### src/rtl/clkgen_sched.sv
// ---------------------------------------------------------------------------
// clkgen_sched: programmable waveform scheduler.
//
// After a start request the block waits an initial phase delay. It then repeats
// a high interval of ton cycles followed by a low interval of toff cycles on
// wave_out_o. A configuration accepted while running is held in a shadow copy.
// That copy becomes active at the next period boundary, so a period is never cut
// short. All outputs are registered.
//
// Ports
//   clk_i          system clock, rising edge
//   rst_i          asynchronous reset, active high
//   start_i        run request (only looked at while idle)
//   stop_i         abort request (any state; wins over start_i)
//   cfg_valid_i    configuration offer
//   cfg_ready_o    configuration accept (low while a shadow config is pending)
//   cfg_phase_i    initial delay in clock cycles
//   cfg_ton_i      high time in clock cycles
//   cfg_toff_i     low time in clock cycles
//   cfg_err_o      one-cycle pulse when an offered config has ton==0 && toff==0
//   wave_out_o     generated waveform
//   running_o      high while in PHASE/HIGH/LOW
//   period_done_o  high during the last cycle of every period
//   period_cnt_o   periods completed since the last start (wraps)
// ---------------------------------------------------------------------------
module clkgen_sched #(
    parameter int CNT_W  = 16,
    parameter int PCNT_W = 16
) (
    input  logic              clk_i,
    input  logic              rst_i,
    input  logic              start_i,
    input  logic              stop_i,
    input  logic              cfg_valid_i,
    output logic              cfg_ready_o,
    input  logic [CNT_W-1:0]  cfg_phase_i,
    input  logic [CNT_W-1:0]  cfg_ton_i,
    input  logic [CNT_W-1:0]  cfg_toff_i,
    output logic              cfg_err_o,
    output logic              wave_out_o,
    output logic              running_o,
    output logic              period_done_o,
    output logic [PCNT_W-1:0] period_cnt_o
);

    typedef enum logic [1:0] {
        S_IDLE  = 2'd0,
        S_PHASE = 2'd1,
        S_HIGH  = 2'd2,
        S_LOW   = 2'd3
    } state_t;

    localparam logic [CNT_W-1:0] CNT_ZERO = {CNT_W{1'b0}};
    localparam logic [CNT_W-1:0] CNT_ONE  = {{(CNT_W-1){1'b0}}, 1'b1};

    // First segment of a period: HIGH when ton>0, otherwise straight to LOW.
    // Returns {state, counter load value}.
    function automatic logic [CNT_W+1:0] first_seg(input logic [CNT_W-1:0] ton,
                                                   input logic [CNT_W-1:0] toff);
        logic [CNT_W+1:0] r;
        if (ton != CNT_ZERO) begin
            r = {S_HIGH, ton - CNT_ONE};
        end else begin
            r = {S_LOW, toff - CNT_ONE};
        end
        return r;
    endfunction

    state_t              state_q, state_d;
    logic [CNT_W-1:0]    cnt_q, cnt_d;
    logic [CNT_W-1:0]    act_phase_q, act_phase_d;
    logic [CNT_W-1:0]    act_ton_q, act_ton_d;
    logic [CNT_W-1:0]    act_toff_q, act_toff_d;
    logic [CNT_W-1:0]    sh_phase_q, sh_phase_d;
    logic [CNT_W-1:0]    sh_ton_q, sh_ton_d;
    logic [CNT_W-1:0]    sh_toff_q, sh_toff_d;
    logic                loaded_q, loaded_d;
    logic                pend_q, pend_d;
    logic                wave_q, wave_d;
    logic                run_q, run_d;
    logic                done_q, done_d;
    logic                err_q, err_d;
    logic                ready_q, ready_d;
    logic [PCNT_W-1:0]   pcnt_q, pcnt_d;

    logic                cfg_fire_s;
    logic                cfg_zero_s;
    logic                cfg_ok_s;
    logic                start_ok_s;
    logic                per_end_s;
    logic [CNT_W+1:0]    seg_s;

    // Handshake qualification shared by the next-state and output logic.
    always_comb begin
        cfg_fire_s = cfg_valid_i & ready_q;
        cfg_zero_s = (cfg_ton_i == CNT_ZERO) && (cfg_toff_i == CNT_ZERO);
        cfg_ok_s   = cfg_fire_s & ~cfg_zero_s;
        start_ok_s = (state_q == S_IDLE) && start_i && !stop_i && (loaded_q || cfg_ok_s);
    end

    // State and configuration register bank.
    always_ff @(posedge clk_i or posedge rst_i) begin
        if (rst_i) begin
            state_q     <= S_IDLE;
            cnt_q       <= CNT_ZERO;
            act_phase_q <= CNT_ZERO;
            act_ton_q   <= CNT_ZERO;
            act_toff_q  <= CNT_ZERO;
            sh_phase_q  <= CNT_ZERO;
            sh_ton_q    <= CNT_ZERO;
            sh_toff_q   <= CNT_ZERO;
            loaded_q    <= 1'b0;
            pend_q      <= 1'b0;
        end else begin
            state_q     <= state_d;
            cnt_q       <= cnt_d;
            act_phase_q <= act_phase_d;
            act_ton_q   <= act_ton_d;
            act_toff_q  <= act_toff_d;
            sh_phase_q  <= sh_phase_d;
            sh_ton_q    <= sh_ton_d;
            sh_toff_q   <= sh_toff_d;
            loaded_q    <= loaded_d;
            pend_q      <= pend_d;
        end
    end

    // Next-state, counter and config update logic.
    always_comb begin
        state_d     = state_q;
        cnt_d       = cnt_q;
        act_phase_d = act_phase_q;
        act_ton_d   = act_ton_q;
        act_toff_d  = act_toff_q;
        sh_phase_d  = sh_phase_q;
        sh_ton_d    = sh_ton_q;
        sh_toff_d   = sh_toff_q;
        loaded_d    = loaded_q;
        pend_d      = pend_q;
        per_end_s   = 1'b0;
        seg_s       = {S_IDLE, CNT_ZERO};

        // While idle a legal config goes straight to the active set.
        // While running it waits in the shadow set.
        if (cfg_ok_s) begin
            if (state_q == S_IDLE) begin
                act_phase_d = cfg_phase_i;
                act_ton_d   = cfg_ton_i;
                act_toff_d  = cfg_toff_i;
                loaded_d    = 1'b1;
            end else begin
                sh_phase_d  = cfg_phase_i;
                sh_ton_d    = cfg_ton_i;
                sh_toff_d   = cfg_toff_i;
                pend_d      = 1'b1;
            end
        end else begin
            loaded_d = loaded_q;
        end

        case (state_q)
            S_IDLE: begin
                // act_*_d already reflects a transfer made in this same cycle.
                if (start_ok_s) begin
                    if (act_phase_d != CNT_ZERO) begin
                        state_d = S_PHASE;
                        cnt_d   = act_phase_d - CNT_ONE;
                    end else begin
                        seg_s   = first_seg(act_ton_d, act_toff_d);
                        state_d = state_t'(seg_s[CNT_W+1:CNT_W]);
                        cnt_d   = seg_s[CNT_W-1:0];
                    end
                end else begin
                    state_d = S_IDLE;
                end
            end
            S_PHASE: begin
                if (cnt_q == CNT_ZERO) begin
                    seg_s   = first_seg(act_ton_q, act_toff_q);
                    state_d = state_t'(seg_s[CNT_W+1:CNT_W]);
                    cnt_d   = seg_s[CNT_W-1:0];
                end else begin
                    cnt_d = cnt_q - CNT_ONE;
                end
            end
            S_HIGH: begin
                if (cnt_q != CNT_ZERO) begin
                    cnt_d = cnt_q - CNT_ONE;
                end else if (act_toff_q != CNT_ZERO) begin
                    state_d = S_LOW;
                    cnt_d   = act_toff_q - CNT_ONE;
                end else begin
                    per_end_s = 1'b1;
                end
            end
            S_LOW: begin
                if (cnt_q != CNT_ZERO) begin
                    cnt_d = cnt_q - CNT_ONE;
                end else begin
                    per_end_s = 1'b1;
                end
            end
            default: begin
                state_d = S_IDLE;
                cnt_d   = CNT_ZERO;
            end
        endcase

        // A period boundary is where a pending shadow config takes effect.
        // The next period then starts from whichever config is active.
        if (per_end_s) begin
            if (pend_q) begin
                act_phase_d = sh_phase_q;
                act_ton_d   = sh_ton_q;
                act_toff_d  = sh_toff_q;
                pend_d      = 1'b0;
            end else begin
                pend_d = pend_d;
            end
            seg_s   = first_seg(act_ton_d, act_toff_d);
            state_d = state_t'(seg_s[CNT_W+1:CNT_W]);
            cnt_d   = seg_s[CNT_W-1:0];
        end else begin
            seg_s = seg_s;
        end

        // Abort overrides everything else and drops any pending shadow config.
        if (stop_i && (state_q != S_IDLE)) begin
            state_d = S_IDLE;
            cnt_d   = CNT_ZERO;
            pend_d  = 1'b0;
        end else begin
            state_d = state_d;
        end
    end

    // Output decode from the next state, so the registered outputs line up
    // with the state they describe.
    always_comb begin
        wave_d  = (state_d == S_HIGH);
        run_d   = (state_d != S_IDLE);
        done_d  = ((state_d == S_LOW) && (cnt_d == CNT_ZERO)) ||
                  ((state_d == S_HIGH) && (cnt_d == CNT_ZERO) && (act_toff_d == CNT_ZERO));
        err_d   = cfg_fire_s & cfg_zero_s;
        ready_d = ~pend_d;
        if (start_ok_s) begin
            pcnt_d = {{(PCNT_W-1){1'b0}}, done_d};
        end else begin
            pcnt_d = pcnt_q + {{(PCNT_W-1){1'b0}}, done_d};
        end
    end

    // Output register bank.
    always_ff @(posedge clk_i or posedge rst_i) begin
        if (rst_i) begin
            wave_q  <= 1'b0;
            run_q   <= 1'b0;
            done_q  <= 1'b0;
            err_q   <= 1'b0;
            ready_q <= 1'b1;
            pcnt_q  <= {PCNT_W{1'b0}};
        end else begin
            wave_q  <= wave_d;
            run_q   <= run_d;
            done_q  <= done_d;
            err_q   <= err_d;
            ready_q <= ready_d;
            pcnt_q  <= pcnt_d;
        end
    end

    assign wave_out_o    = wave_q;
    assign running_o     = run_q;
    assign period_done_o = done_q;
    assign cfg_err_o     = err_q;
    assign cfg_ready_o   = ready_q;
    assign period_cnt_o  = pcnt_q;

endmodule

### config.mk
export PLATFORM = ihp-sg13g2
export DESIGN_NAME = clkgen_sched
export DESIGN_NICKNAME = d
export VERILOG_FILES = /design/src/rtl/clkgen_sched.sv
export SDC_FILE = /design/constraint.sdc
export NUM_CORES = 1
export LEC_CHECK = 0
export BUFFER_PORTS_ARGS = -buffer_cell sg13g2_buf_4
export CAP_MARGIN = 20
export CORE_UTILIZATION = 56
export DETAILED_ROUTE_END_ITERATION = 7
export GPL_TIMING_DRIVEN = 1
export PLACE_DENSITY_LB_ADDON = 0.15
export SLEW_MARGIN = 25
export SYNTH_ARGS = -nofsm -noshare
export SYNTH_HDL_FRONTEND = slang
export SYNTH_SLANG_ARGS = --single-unit
### constraint.sdc
create_clock -name clk_i -period 3.2 [get_ports clk_i]
set_input_delay 0.48 -clock clk_i [delete_from_list [all_inputs] [get_ports clk_i]]
set_output_delay 0.48 -clock clk_i [all_outputs]
set_load 0.02 [all_outputs]
==> impl_metrics.env, run 1 <==
export IMPL_outcome="complete, but fails checks"
export IMPL_violations="fanout limit, setup timing"
export IMPL_final_util_pct=71.9
export IMPL_initial_utilization_pct=57.3
export IMPL_rows=48
export IMPL_leakagePower_nw=749
export IMPL_dr_wl_metal4_um=7160
export IMPL_clock_path_buffers=3
export IMPL_postSynthAreaPerCell_sq_um=14.5
export IMPL_wl_metal3_um=25600
export IMPL_h_tree_depth=5
export IMPL_maxCapViolCount=0
export IMPL_cp_max_fo=7
export IMPL_nNetsFinal=1772
export IMPL_die_x_um=220
export IMPL_path_clk_slew_ns=0.03
export IMPL_min_period_over_period_pct=103
export IMPL_multi_input_area_sq_um=11200
export IMPL_power_density_nw_per_um2=444
export IMPL_fin_tns_setup_ns=-0.514
export IMPL_ff_latch_area_sq_um=6710
export IMPL_postLayoutSetupSlackWorst_ns=-0.0812
export IMPL_tightest_slew_ns=0.896
export IMPL_syn_num_nets=1375
export IMPL_drc=0
export IMPL_cts_tree="done"
export IMPL_track_usage_pct=16.0
export IMPL_drv_fanout=1
export IMPL_avgViaCountPerCell=7.26
export IMPL_syn_cell_area_sq_um=19200
export IMPL_grt_pass1_vias=11730
export IMPL_max_vdd_ir_drop_mv=11.1
export IMPL_routed_wl_um=59300
export IMPL_rsz0062_at_grt="true"
export IMPL_ios=74
export IMPL_antenna_found_initial=0
export IMPL_cp_end_kind="flop"
export IMPL_fmax_ghz=0.305
export IMPL_critical_path_arrival_ns=3.53
export IMPL_antennaDiodeCount=0
export IMPL_die_area_sq_um=48500
export IMPL_dp_cells=1650
export IMPL_wl_per_cell_um=34.3
export IMPL_drive_gt1_share_pct=12.9
export IMPL_drtPass1Iterations=5
export IMPL_yosys_register_bits=137
export IMPL_worstPathRequired_ns=3.45
export IMPL_hold_ws_ns=0.295
export IMPL_ctsHoldBuffers=0
export IMPL_grt_overflow_total=0
export IMPL_die_height_um=220
export IMPL_ys_types=34
export IMPL_root_buffer="buf_8"
export IMPL_metal2Wirelength_um=25700
export IMPL_fin_worst_skew_ns=0.0132
export IMPL_clk_latency_ns=0.38
export IMPL_seq_area_frac_synth_pct=34.9
export IMPL_hold_viol_final=0
export IMPL_hold_path_class="flop to flop"
export IMPL_numCtsBuffers=49
export IMPL_cts_sinks=137
export IMPL_synth_cells=1322
export IMPL_port_buffers=73
export IMPL_syn2layout_area_growth_pct=25.3
export IMPL_start_kind="primary input"
export IMPL_slew_violations=0
export IMPL_antenna_left=0
export IMPL_place_congestion=0.629
export IMPL_fin_cells=1726
export IMPL_place_hpwl_um=47100
export IMPL_relSlewSlack_pct=64.3
export IMPL_grt_pass1_wl_um=87400
export IMPL_drt_initial_drc_count=1371
export IMPL_coreArea_sq_um=33500
export IMPL_min_period_ns=3.28
export IMPL_setup_viol=13
export IMPL_ys_flop_type="dfrbpq_1"
export IMPL_num_vias=12527
export IMPL_ys_warn_count=1
export IMPL_critPathKind="primary input to flop"
export IMPL_grt_max_degree=17
export IMPL_nFillCells=1602
export IMPL_nWellTaps=0
sequential cells by signal, indices dropped and copies added (netlist names):
| register | flops |
|---|---|
| running_o | 1 |
| sh_phase_q | 16 |
| period_cnt_o | 16 |
| sh_toff_q | 16 |
| act_phase_q | 16 |
| act_ton_q | 16 |
| act_toff_q | 16 |
| pend_q | 1 |
| sh_ton_q | 16 |
| period_done_o | 1 |
| cnt_q | 16 |
| cfg_ready_o | 1 |
| wave_out_o | 1 |
| cfg_err_o | 1 |
| state_q | 2 |
| loaded_q | 1 |
layout make-up:
type                            count  area share (%)
Sequential cell                   137            27.9
Timing Repair Buffer              471            18.1
Inverter                           40           0.911
Clock buffer                       49            6.24
Clock inverter                      9           0.203
Multi-Input combinational cell   1020            46.7
per-stage QoR:
stage          cell area [sq um]  setup slack [ns]  power (mW)
3_5_place_dp               22100            -0.406        8.17
4_1_cts                    23700            0.0173        10.4
6_report                   24100           -0.0812        10.7
5_1_grt                    24100            -0.159        11.1
2_1_floorplan              19200            0.0659        6.45
3_3_place_gp               22100            -0.230        8.08
repair_timing:
| action | 4_1_cts | 5_1_grt |
|---|---|---|
| hold endpoints to repair | 0 | 0 |
| pin swaps | 2 | 35 |
| setup endpoints to repair | 14 | 17 |
| setup buffers | 2 | 16 |
| gates resized for setup | 2 | 28 |
path summary, 6_finish.rpt:
path / cells past startpoint / from / slack, ns / endpoint
max in group asynchronous: 6 / rst_i / 1.86 / act_toff_q[11]$_DFF_PP0_
min in group asynchronous: 2 / rst_i / 0.45 / period_cnt_o[2]$_DFF_PP0_
worst max register to register: 19 / state_q[0]$_DFF_PP0_ / 0.03 / period_cnt_o[7]$_DFF_PP0_
worst min-delay path: 2 / sh_phase_q[8]$_DFFE_PP0P_ / 0.29 / act_phase_q[8]$_DFF_PP0_
worst max-delay path: 21 / cfg_toff_i[11] / -0.08 / period_cnt_o[7]$_DFF_PP0_
worst min register to register: 2 / sh_phase_q[8]$_DFFE_PP0P_ / 0.29 / act_phase_q[8]$_DFF_PP0_
synthesized netlist by cell type, drive strengths merged, types with 16 or more instances:
library cell,number,area (sq um)
a21o,33,421
a21oi,119,1090
a221oi,43,624
a22oi,35,380
and2,41,372
buf,125,1160
dfrbpq,137,6710
inv,40,218
mux2,121,2200
nand2,85,617
nand2b,18,163
nand3,33,299
nand4,25,272
nor2,119,875
nor2b,18,163
nor3,62,650
nor4,50,664
o21ai,103,934
or2,37,336
xnor2,16,232
cells in the final DEF (no fill, tap or decap), types with 13 or more instances in the layout:
master,count
a21o_1,32
a21oi_1,114
a221oi_1,43
a22oi_1,35
and2_1,41
buf_1,343
buf_16,19
buf_2,36
buf_4,76
buf_8,46
dfrbpq_1,137
inv_1,48
mux2_1,121
nand2_1,83
nand2b_1,18
nand3_1,33
nand4_1,25
nor2_1,115
nor2b_1,17
nor3_1,49
nor3_2,13
nor4_1,33
nor4_2,17
o21ai_1,103
or2_1,37
or3_1,13
xnor2_1,16
xor2_1,13
critical path: stages:
cell and delay (ns):
buf_16 0.06, nor4_2 0.24, and4_2 0.25, and4_2 0.25, buf_2 0.11, buf_2 0.07, o21ai_1 0.08, nand4_1 0.09
buf_2 0.12, nor3_2 0.05, nor4_2 0.26, buf_1 0.17, nand3_1 0.08, a221oi_1 0.21, nand4_1 0.18, nor4_2 0.19
a21oi_2 0.13, buf_8 0.13, buf_16 0.08, nor3_2 0.11, mux2_1 0.19
cell families (layout without fill, tap and decap cells):
logic type	count (synthesis)	after routing	share of synthesized area, %
buf+inv	165	569	7.15
compound gates	333	333	17.9
simple gates	537	537	26.4
mux	121	121	11.4
flops	137	137	34.9
xor+xnor	29	29	2.19
metal layers:
metal / up-vias / GRT usage (%) / share of wire [%]
Metal5: - / 0.310 / 1.4
Metal4: 95 / 2.08 / 12
Metal3: 1001 / 25.0 / 43
Metal2: 5757 / 38.1 / 43
Metal1: 5674 / - / -
power by group:
group / switching [mW] / internal (mW)
clock network: 0.657 / 1.49
logic: 2.67 / 2.06
registers: 0.504 / 3.30
(Power assumes the default switching activity.)
==> run 2, diff against run 1 <==
Settings changed: CORE_UTILIZATION 56 to 30.
==> impl_metrics.env, run 2 (synthesis gave the netlist of run 1 again) <==
export IMPL_power_internal_mw=6.99
export IMPL_port_buffers=73
export IMPL_wl_per_cell_um=36.7
export IMPL_mostFrequentLayoutCells="buf_1 (396), dfrbpq_1 (136), mux2_1 (121)"
export IMPL_grt_pass1_vias=12304
export IMPL_setup_viol=12
export IMPL_relSlewSlack_pct=84.6
export IMPL_rows=66
export IMPL_drive_gt1_share_pct=15.0
export IMPL_rrSetupSlack_ns=0.03
export IMPL_crit_end="period_cnt_o[14]$_DFF_PP0_"
export IMPL_start_kind="primary input"
export IMPL_nFillCells=4079
export IMPL_h_tree_depth=5
export IMPL_nNetsFinal=1863
export IMPL_root_buffer="buf_8"
export IMPL_path_cells="buf_16, or3_1, nor4_2, and4_1, buf_8, or3_1, buf_1, nand4_1, buf_4, o21ai_1, o21ai_1, and4_1, buf_1, a221oi_1, nand4_1, nor4_2, a21oi_2, buf_1, buf_8, buf_8, or3_1, a21oi_1"
export IMPL_worstPathRequired_ns=3.45
export IMPL_max_vdd_ir_drop_mv=5.46
export IMPL_fin_worst_skew_ns=0.0161
export IMPL_initial_utilization_pct=30.5
export IMPL_grt_pass1_wl_um=96100
export IMPL_clock_path_buffers=3
export IMPL_routed_wl_um=66600
export IMPL_pwr_share_comb_pct=45.6
export IMPL_clkPwrFrac_pct=19.8
export IMPL_nWellTaps=0
export IMPL_rsz0062_at_grt="true"
export IMPL_postLayoutSetupSlackWorst_ns=-0.0452
export IMPL_min_period_over_period_pct=101
export IMPL_worst_path_max_delay_cell="nor4_2"
export IMPL_cp_startpoint="cfg_ton_i[1]"
export IMPL_slew_violations=0
export IMPL_min_period_ns=3.25
export IMPL_critical_path_arrival_ns=3.50
export IMPL_rr_worst_depth=21
export IMPL_cp_end_kind="flop"
export IMPL_path_clk_slew_ns=0.03
export IMPL_num_vias=12216
export IMPL_coreArea_sq_um=63000
export IMPL_grt_max_degree=17
export IMPL_numCtsBuffers=49
export IMPL_critPathKind="primary input to flop"
export IMPL_tightest_slew_ns=0.385
export IMPL_critPathMaxStageDelay_ns=0.25
export IMPL_drc=0
export IMPL_syn2layout_area_growth_pct=30.9
export IMPL_antennaDiodeCount=0
export IMPL_antenna_left=0
export IMPL_cts_sinks=137
export IMPL_die_height_um=288
export IMPL_hold_path_class="flop to flop"
export IMPL_fin_tns_setup_ns=-0.259
export IMPL_die_area_sq_um=83000
export IMPL_hold_ws_ns=0.280
export IMPL_avgViaCountPerCell=6.72
export IMPL_pwr_share_seq_pct=34.6
export IMPL_r2r_end="period_cnt_o[14]$_DFF_PP0_"
export IMPL_drt_initial_drc_count=973
export IMPL_antenna_found_initial=0
export IMPL_power_switching_mw=3.97
export IMPL_track_usage_pct=10.3
export IMPL_clk_latency_ns=0.39
export IMPL_ios=74
export IMPL_switching_share_pct=36.2
export IMPL_cts_tree="done"
export IMPL_place_hpwl_um=54800
export IMPL_fmax_ghz=0.308
export IMPL_die_x_um=288
export IMPL_grt_overflow_total=0
export IMPL_drtPass1Iterations=5
export IMPL_drv_fanout=1
export IMPL_leakagePower_nw=2500
export IMPL_hold_viol_final=0
export IMPL_min_path_cells=2
export IMPL_r2r_start="pend_q$_DFF_PP0_"
export IMPL_outcome="complete, but fails checks"
export IMPL_violations="fanout limit, setup timing"
export IMPL_place_congestion=0.551
export IMPL_power_density_nw_per_um2=436
export IMPL_layout_commonest_cell="buf_1"
export IMPL_maxCapViolCount=0
export IMPL_cp_max_fo=8
## run 2: cell count changes in the layout (fill, tap and decap cells not counted), sizes merged
cell	previous run	this run
buf	520	611
## run 2: power by group through the flow
stage	Clock [mW]	Sequential (mW)	Combinational [mW]
2_1_floorplan	0	3.55	2.90
6_report	2.17	3.80	5.00
4_1_cts	2.18	3.78	4.65
3_3_place_gp	0	3.79	4.61
5_1_grt	2.28	3.86	5.42
3_5_place_dp	0	3.79	4.62
## run 2: how the worst min path moves through the flow
| stage | from | end | slack (ns) |
|---|---|---|---|
| after CTS | cfg_phase_i[8] | sh_phase_q[8]$_DFFE_PP0P_ | 0.27 |
| after floorplan | sh_phase_q[8]$_DFFE_PP0P_ | act_phase_q[8]$_DFF_PP0_ | 0.26 |
| after global placement | sh_phase_q[8]$_DFFE_PP0P_ | act_phase_q[8]$_DFF_PP0_ | 0.28 |
| after global routing | cfg_phase_i[8] | sh_phase_q[8]$_DFFE_PP0P_ | 0.26 |
| final | sh_phase_q[8]$_DFFE_PP0P_ | act_phase_q[8]$_DFF_PP0_ | 0.28 |
| after detailed placement | sh_phase_q[8]$_DFFE_PP0P_ | act_phase_q[8]$_DFF_PP0_ | 0.28 |
## run 2: layout make-up
| type | instances | area [sq um] | area share [%] |
|---|---|---|---|
| Clock inverter | 9 | 49.0 | 0.195 |
| Clock buffer | 49 | 1500 | 5.98 |
| Inverter | 40 | 218 | 0.865 |
| Sequential cell | 137 | 6710 | 26.7 |
| Timing Repair Buffer | 562 | 5340 | 21.2 |
| Multi-Input combinational cell | 1020 | 11300 | 45.1 |
## run 2: through the flow
step           power, mW  utilization, %  instances  setup WS, ns  instance area [sq um]
2_1_floorplan       6.45               -       1322        0.0659                  19200
3_3_place_gp        8.40            36.1       1714        -0.367                  22800
3_5_place_dp        8.41            36.1       1714        -0.420                  22800
4_1_cts             10.6            38.6       1773        0.0157                  24300
5_1_grt             11.6            40.0       1817        -0.144                  25200
6_report            11.0            40.0       1817       -0.0452                  25200
## run 2: per-layer routing
layer	vias to the layer above	wire length [um]	track usage, %
Metal1	5864	-	-
Metal2	5841	31900	24.2
Metal3	496	30900	17.4
Metal4	15	3630	0.399
Metal5	-	200	0.0615
## run 2: what timing repair did
| item | 4_1_cts | 5_1_grt |
|---|---|---|
| setup endpoints to repair | 7 | 17 |
| hold buffers | 0 | 0 |
| gates resized for setup | 1 | 62 |
| pin swaps | 1 | 54 |
| setup buffers | 1 | 45 |
## run 2: worst max-delay path: cells and delay by family
family | cells | cell delay [ns]
AOI/OAI and AO/OA | 5 | 0.72
buffers and inverters | 8 | 0.71
and+or+nand+nor | 9 | 1.57
==> run 3, diff against run 2 <==
Settings changed: HOLD_SLACK_MARGIN from default to 0.03, MAX_ROUTING_LAYER from default to Metal4, REMOVE_ABC_BUFFERS from default to 1.
==> impl_metrics.env, run 3 (synthesis gave the netlist of run 1 again) <==
export IMPL_critPathMaxStageDelay_ns=0.27
export IMPL_die_height_um=288
export IMPL_antennaDiodeCount=0
export IMPL_port_buffers=73
export IMPL_drive_gt1_share_pct=14.8
export IMPL_fmax_ghz=0.313
export IMPL_critical_path_arrival_ns=3.43
export IMPL_dp_cells=1737
export IMPL_grt_overflow_total=0
export IMPL_h_tree_depth=5
export IMPL_min_period_over_period_pct=99.7
export IMPL_tightest_slew_ns=0.555
export IMPL_avgViaCountPerCell=6.62
export IMPL_fin_worst_skew_ns=0.00969
export IMPL_place_congestion=0.661
export IMPL_min_path_cells=2
export IMPL_preCtsSetupSlack_ns=-0.455
export IMPL_grt_pass1_wl_um=93700
export IMPL_numCtsBuffers=49
export IMPL_relSlewSlack_pct=77.9
export IMPL_maxCapViolCount=0
export IMPL_wl_metal3_um=30200
export IMPL_antenna_left=0
export IMPL_outcome="complete, but fails checks"
export IMPL_metal2Wirelength_um=29900
export IMPL_wl_per_cell_um=35.4
export IMPL_postPlaceCellArea_sq_um=22900
export IMPL_rr_worst_depth=19
export IMPL_r2r_start="pend_q$_DFF_PP0_"
export IMPL_die_area_sq_um=83000
export IMPL_clkPwrFrac_pct=20.1
export IMPL_mostFrequentLayoutCells="buf_1 (395), dfrbpq_1 (137), mux2_1 (121)"
export IMPL_place_hpwl_um=53600
export IMPL_coreArea_sq_um=63000
export IMPL_postLayoutSetupSlackWorst_ns=0.00859
export IMPL_worstPathRequired_ns=3.44
export IMPL_critPathKind="primary input to flop"
export IMPL_hold_path_class="flop to flop"
export IMPL_max_vdd_ir_drop_mv=8.61
export IMPL_leakagePower_nw=2500
export IMPL_drc=0
export IMPL_die_x_um=288
export IMPL_initial_utilization_pct=30.5
export IMPL_final_util_pct=39.6
export IMPL_track_usage_pct=13.9
export IMPL_start_kind="primary input"
export IMPL_cp_max_fo=8
export IMPL_cp_startpoint="cfg_ton_i[7]"
export IMPL_fin_area_sq_um=25000
export IMPL_cp_end_kind="flop"
export IMPL_path_clk_slew_ns=0.03
export IMPL_slew_violations=0
export IMPL_min_period_ns=3.19
export IMPL_fin_cells=1823
export IMPL_grt_max_degree=17
export IMPL_power_density_nw_per_um2=436
export IMPL_rrSetupSlack_ns=0.12
export IMPL_drv_fanout=1
export IMPL_pwr_share_seq_pct=35.0
export IMPL_pwr_share_comb_pct=44.9
export IMPL_root_buffer="buf_8"
export IMPL_violations="fanout limit"
export IMPL_routed_wl_um=64600
export IMPL_grt_pass1_vias=12332
export IMPL_syn2layout_area_growth_pct=29.8
export IMPL_antenna_found_initial=0
export IMPL_power_switching_mw=3.91
export IMPL_switching_share_pct=36.0
export IMPL_rsz0062_at_grt="true"
export IMPL_drtPass1Iterations=4
export IMPL_multi_input_area_sq_um=11300
export IMPL_nFillCells=4119
export IMPL_clk_latency_ns=0.38
export IMPL_worst_path_max_delay_cell="a221oi_1"
export IMPL_dr_wl_metal4_um=4440
export IMPL_power_internal_mw=6.96
export IMPL_ff_latch_area_sq_um=6710
export IMPL_r2r_end="period_cnt_o[14]$_DFF_PP0_"
export IMPL_nNetsFinal=1869
export IMPL_cts_tree="done"
export IMPL_hold_viol_final=0
export IMPL_ios=74
export IMPL_power_mw=10.9
export IMPL_clock_path_buffers=3
export IMPL_drt_initial_drc_count=865
export IMPL_nWellTaps=0
export IMPL_num_vias=12065
export IMPL_rows=66
export IMPL_cts_sinks=137
export IMPL_setup_viol=0
export IMPL_crit_end="period_cnt_o[14]$_DFF_PP0_"
export IMPL_layout_commonest_cell="buf_1"
export IMPL_path_cells="buf_16, or4_1, nor4_2, buf_2, and4_2, buf_2, buf_2, nor4_2, or2_1, a221oi_1, buf_1, buf_1, or2_1, or4_1, and4_1, nand4_1, nor4_2, a21oi_2, buf_8, buf_8, or3_1, a21oi_1"
[run 3: cell types whose count changed in the layout (fill, tap and decap cells not counted), moves of 2 or more]
cell	before	now
a21oi_1	112	114
a21oi_2	7	5
buf_16	20	17
buf_2	48	64
buf_8	54	48
nor2_1	114	116
nor2_2	5	3
nor4_1	26	30
nor4_2	24	20
[run 3: layout make-up]
cell class,count,share of cell area (%)
clock buffer,49,6.03
clock inverter,9,0.196
inverter,40,0.872
multi-input combinational,1020,45.2
sequential,137,26.9
timing repair buffer,568,20.8
[run 3: per-stage QoR]
stage          setup TNS [ns]  hold WS (ns)
2_1_floorplan          -99.19         0.262
3_3_place_gp            -6.62         0.284
3_5_place_dp            -6.69         0.282
4_1_cts                     0         0.285
5_1_grt                -0.860         0.279
6_report                    0         0.298
[run 3: worst max-delay path, delay by kind of cell]
family | cells | cell delay (ns)
and+or+nand+nor | 11 | 1.56
AOI/OAI and AO/OA | 3 | 0.52
buffers and inverters | 8 | 0.84
[run 3: worst min-delay path by stage]
stage	start	to	slack, ns
final	sh_phase_q[8]$_DFFE_PP0P_	act_phase_q[8]$_DFF_PP0_	0.30
after global routing	cfg_phase_i[15]	sh_phase_q[15]$_DFFE_PP0P_	0.28
after CTS	cfg_phase_i[14]	sh_phase_q[14]$_DFFE_PP0P_	0.29
after detailed placement	sh_phase_q[8]$_DFFE_PP0P_	act_phase_q[8]$_DFF_PP0_	0.28
after global placement	sh_phase_q[8]$_DFFE_PP0P_	act_phase_q[8]$_DFF_PP0_	0.28
after floorplan	sh_phase_q[8]$_DFFE_PP0P_	act_phase_q[8]$_DFF_PP0_	0.26
[run 3: what timing repair did]
action / CTS / global route
pin swaps: 2 / 51
endpoints found under the hold margin: 0 / 0
hold buffers: 0 / 0
setup buffers: 2 / 27
resized for setup: 4 / 38
setup endpoints to repair: 8 / 17
[run 3: metal layers]
metal / global-route usage [%] / vias up / part of all wire [%]
Metal3: 16.9 / 485 / 47
Metal5: - / - / 0
Metal1: - / 5862 / -
Metal2: 23.0 / 5718 / 46
Metal4: 0.855 / 0 / 6.9
[run 3: power by group through the flow]
stage	Sequential [mW]	Clock, mW	Combinational (mW)
floorplan	3.67	0	2.61
global placement	3.82	0	4.61
detailed placement	3.82	0	4.59
CTS	3.80	2.21	4.62
global route	3.88	2.29	5.28
finish	3.81	2.19	4.88
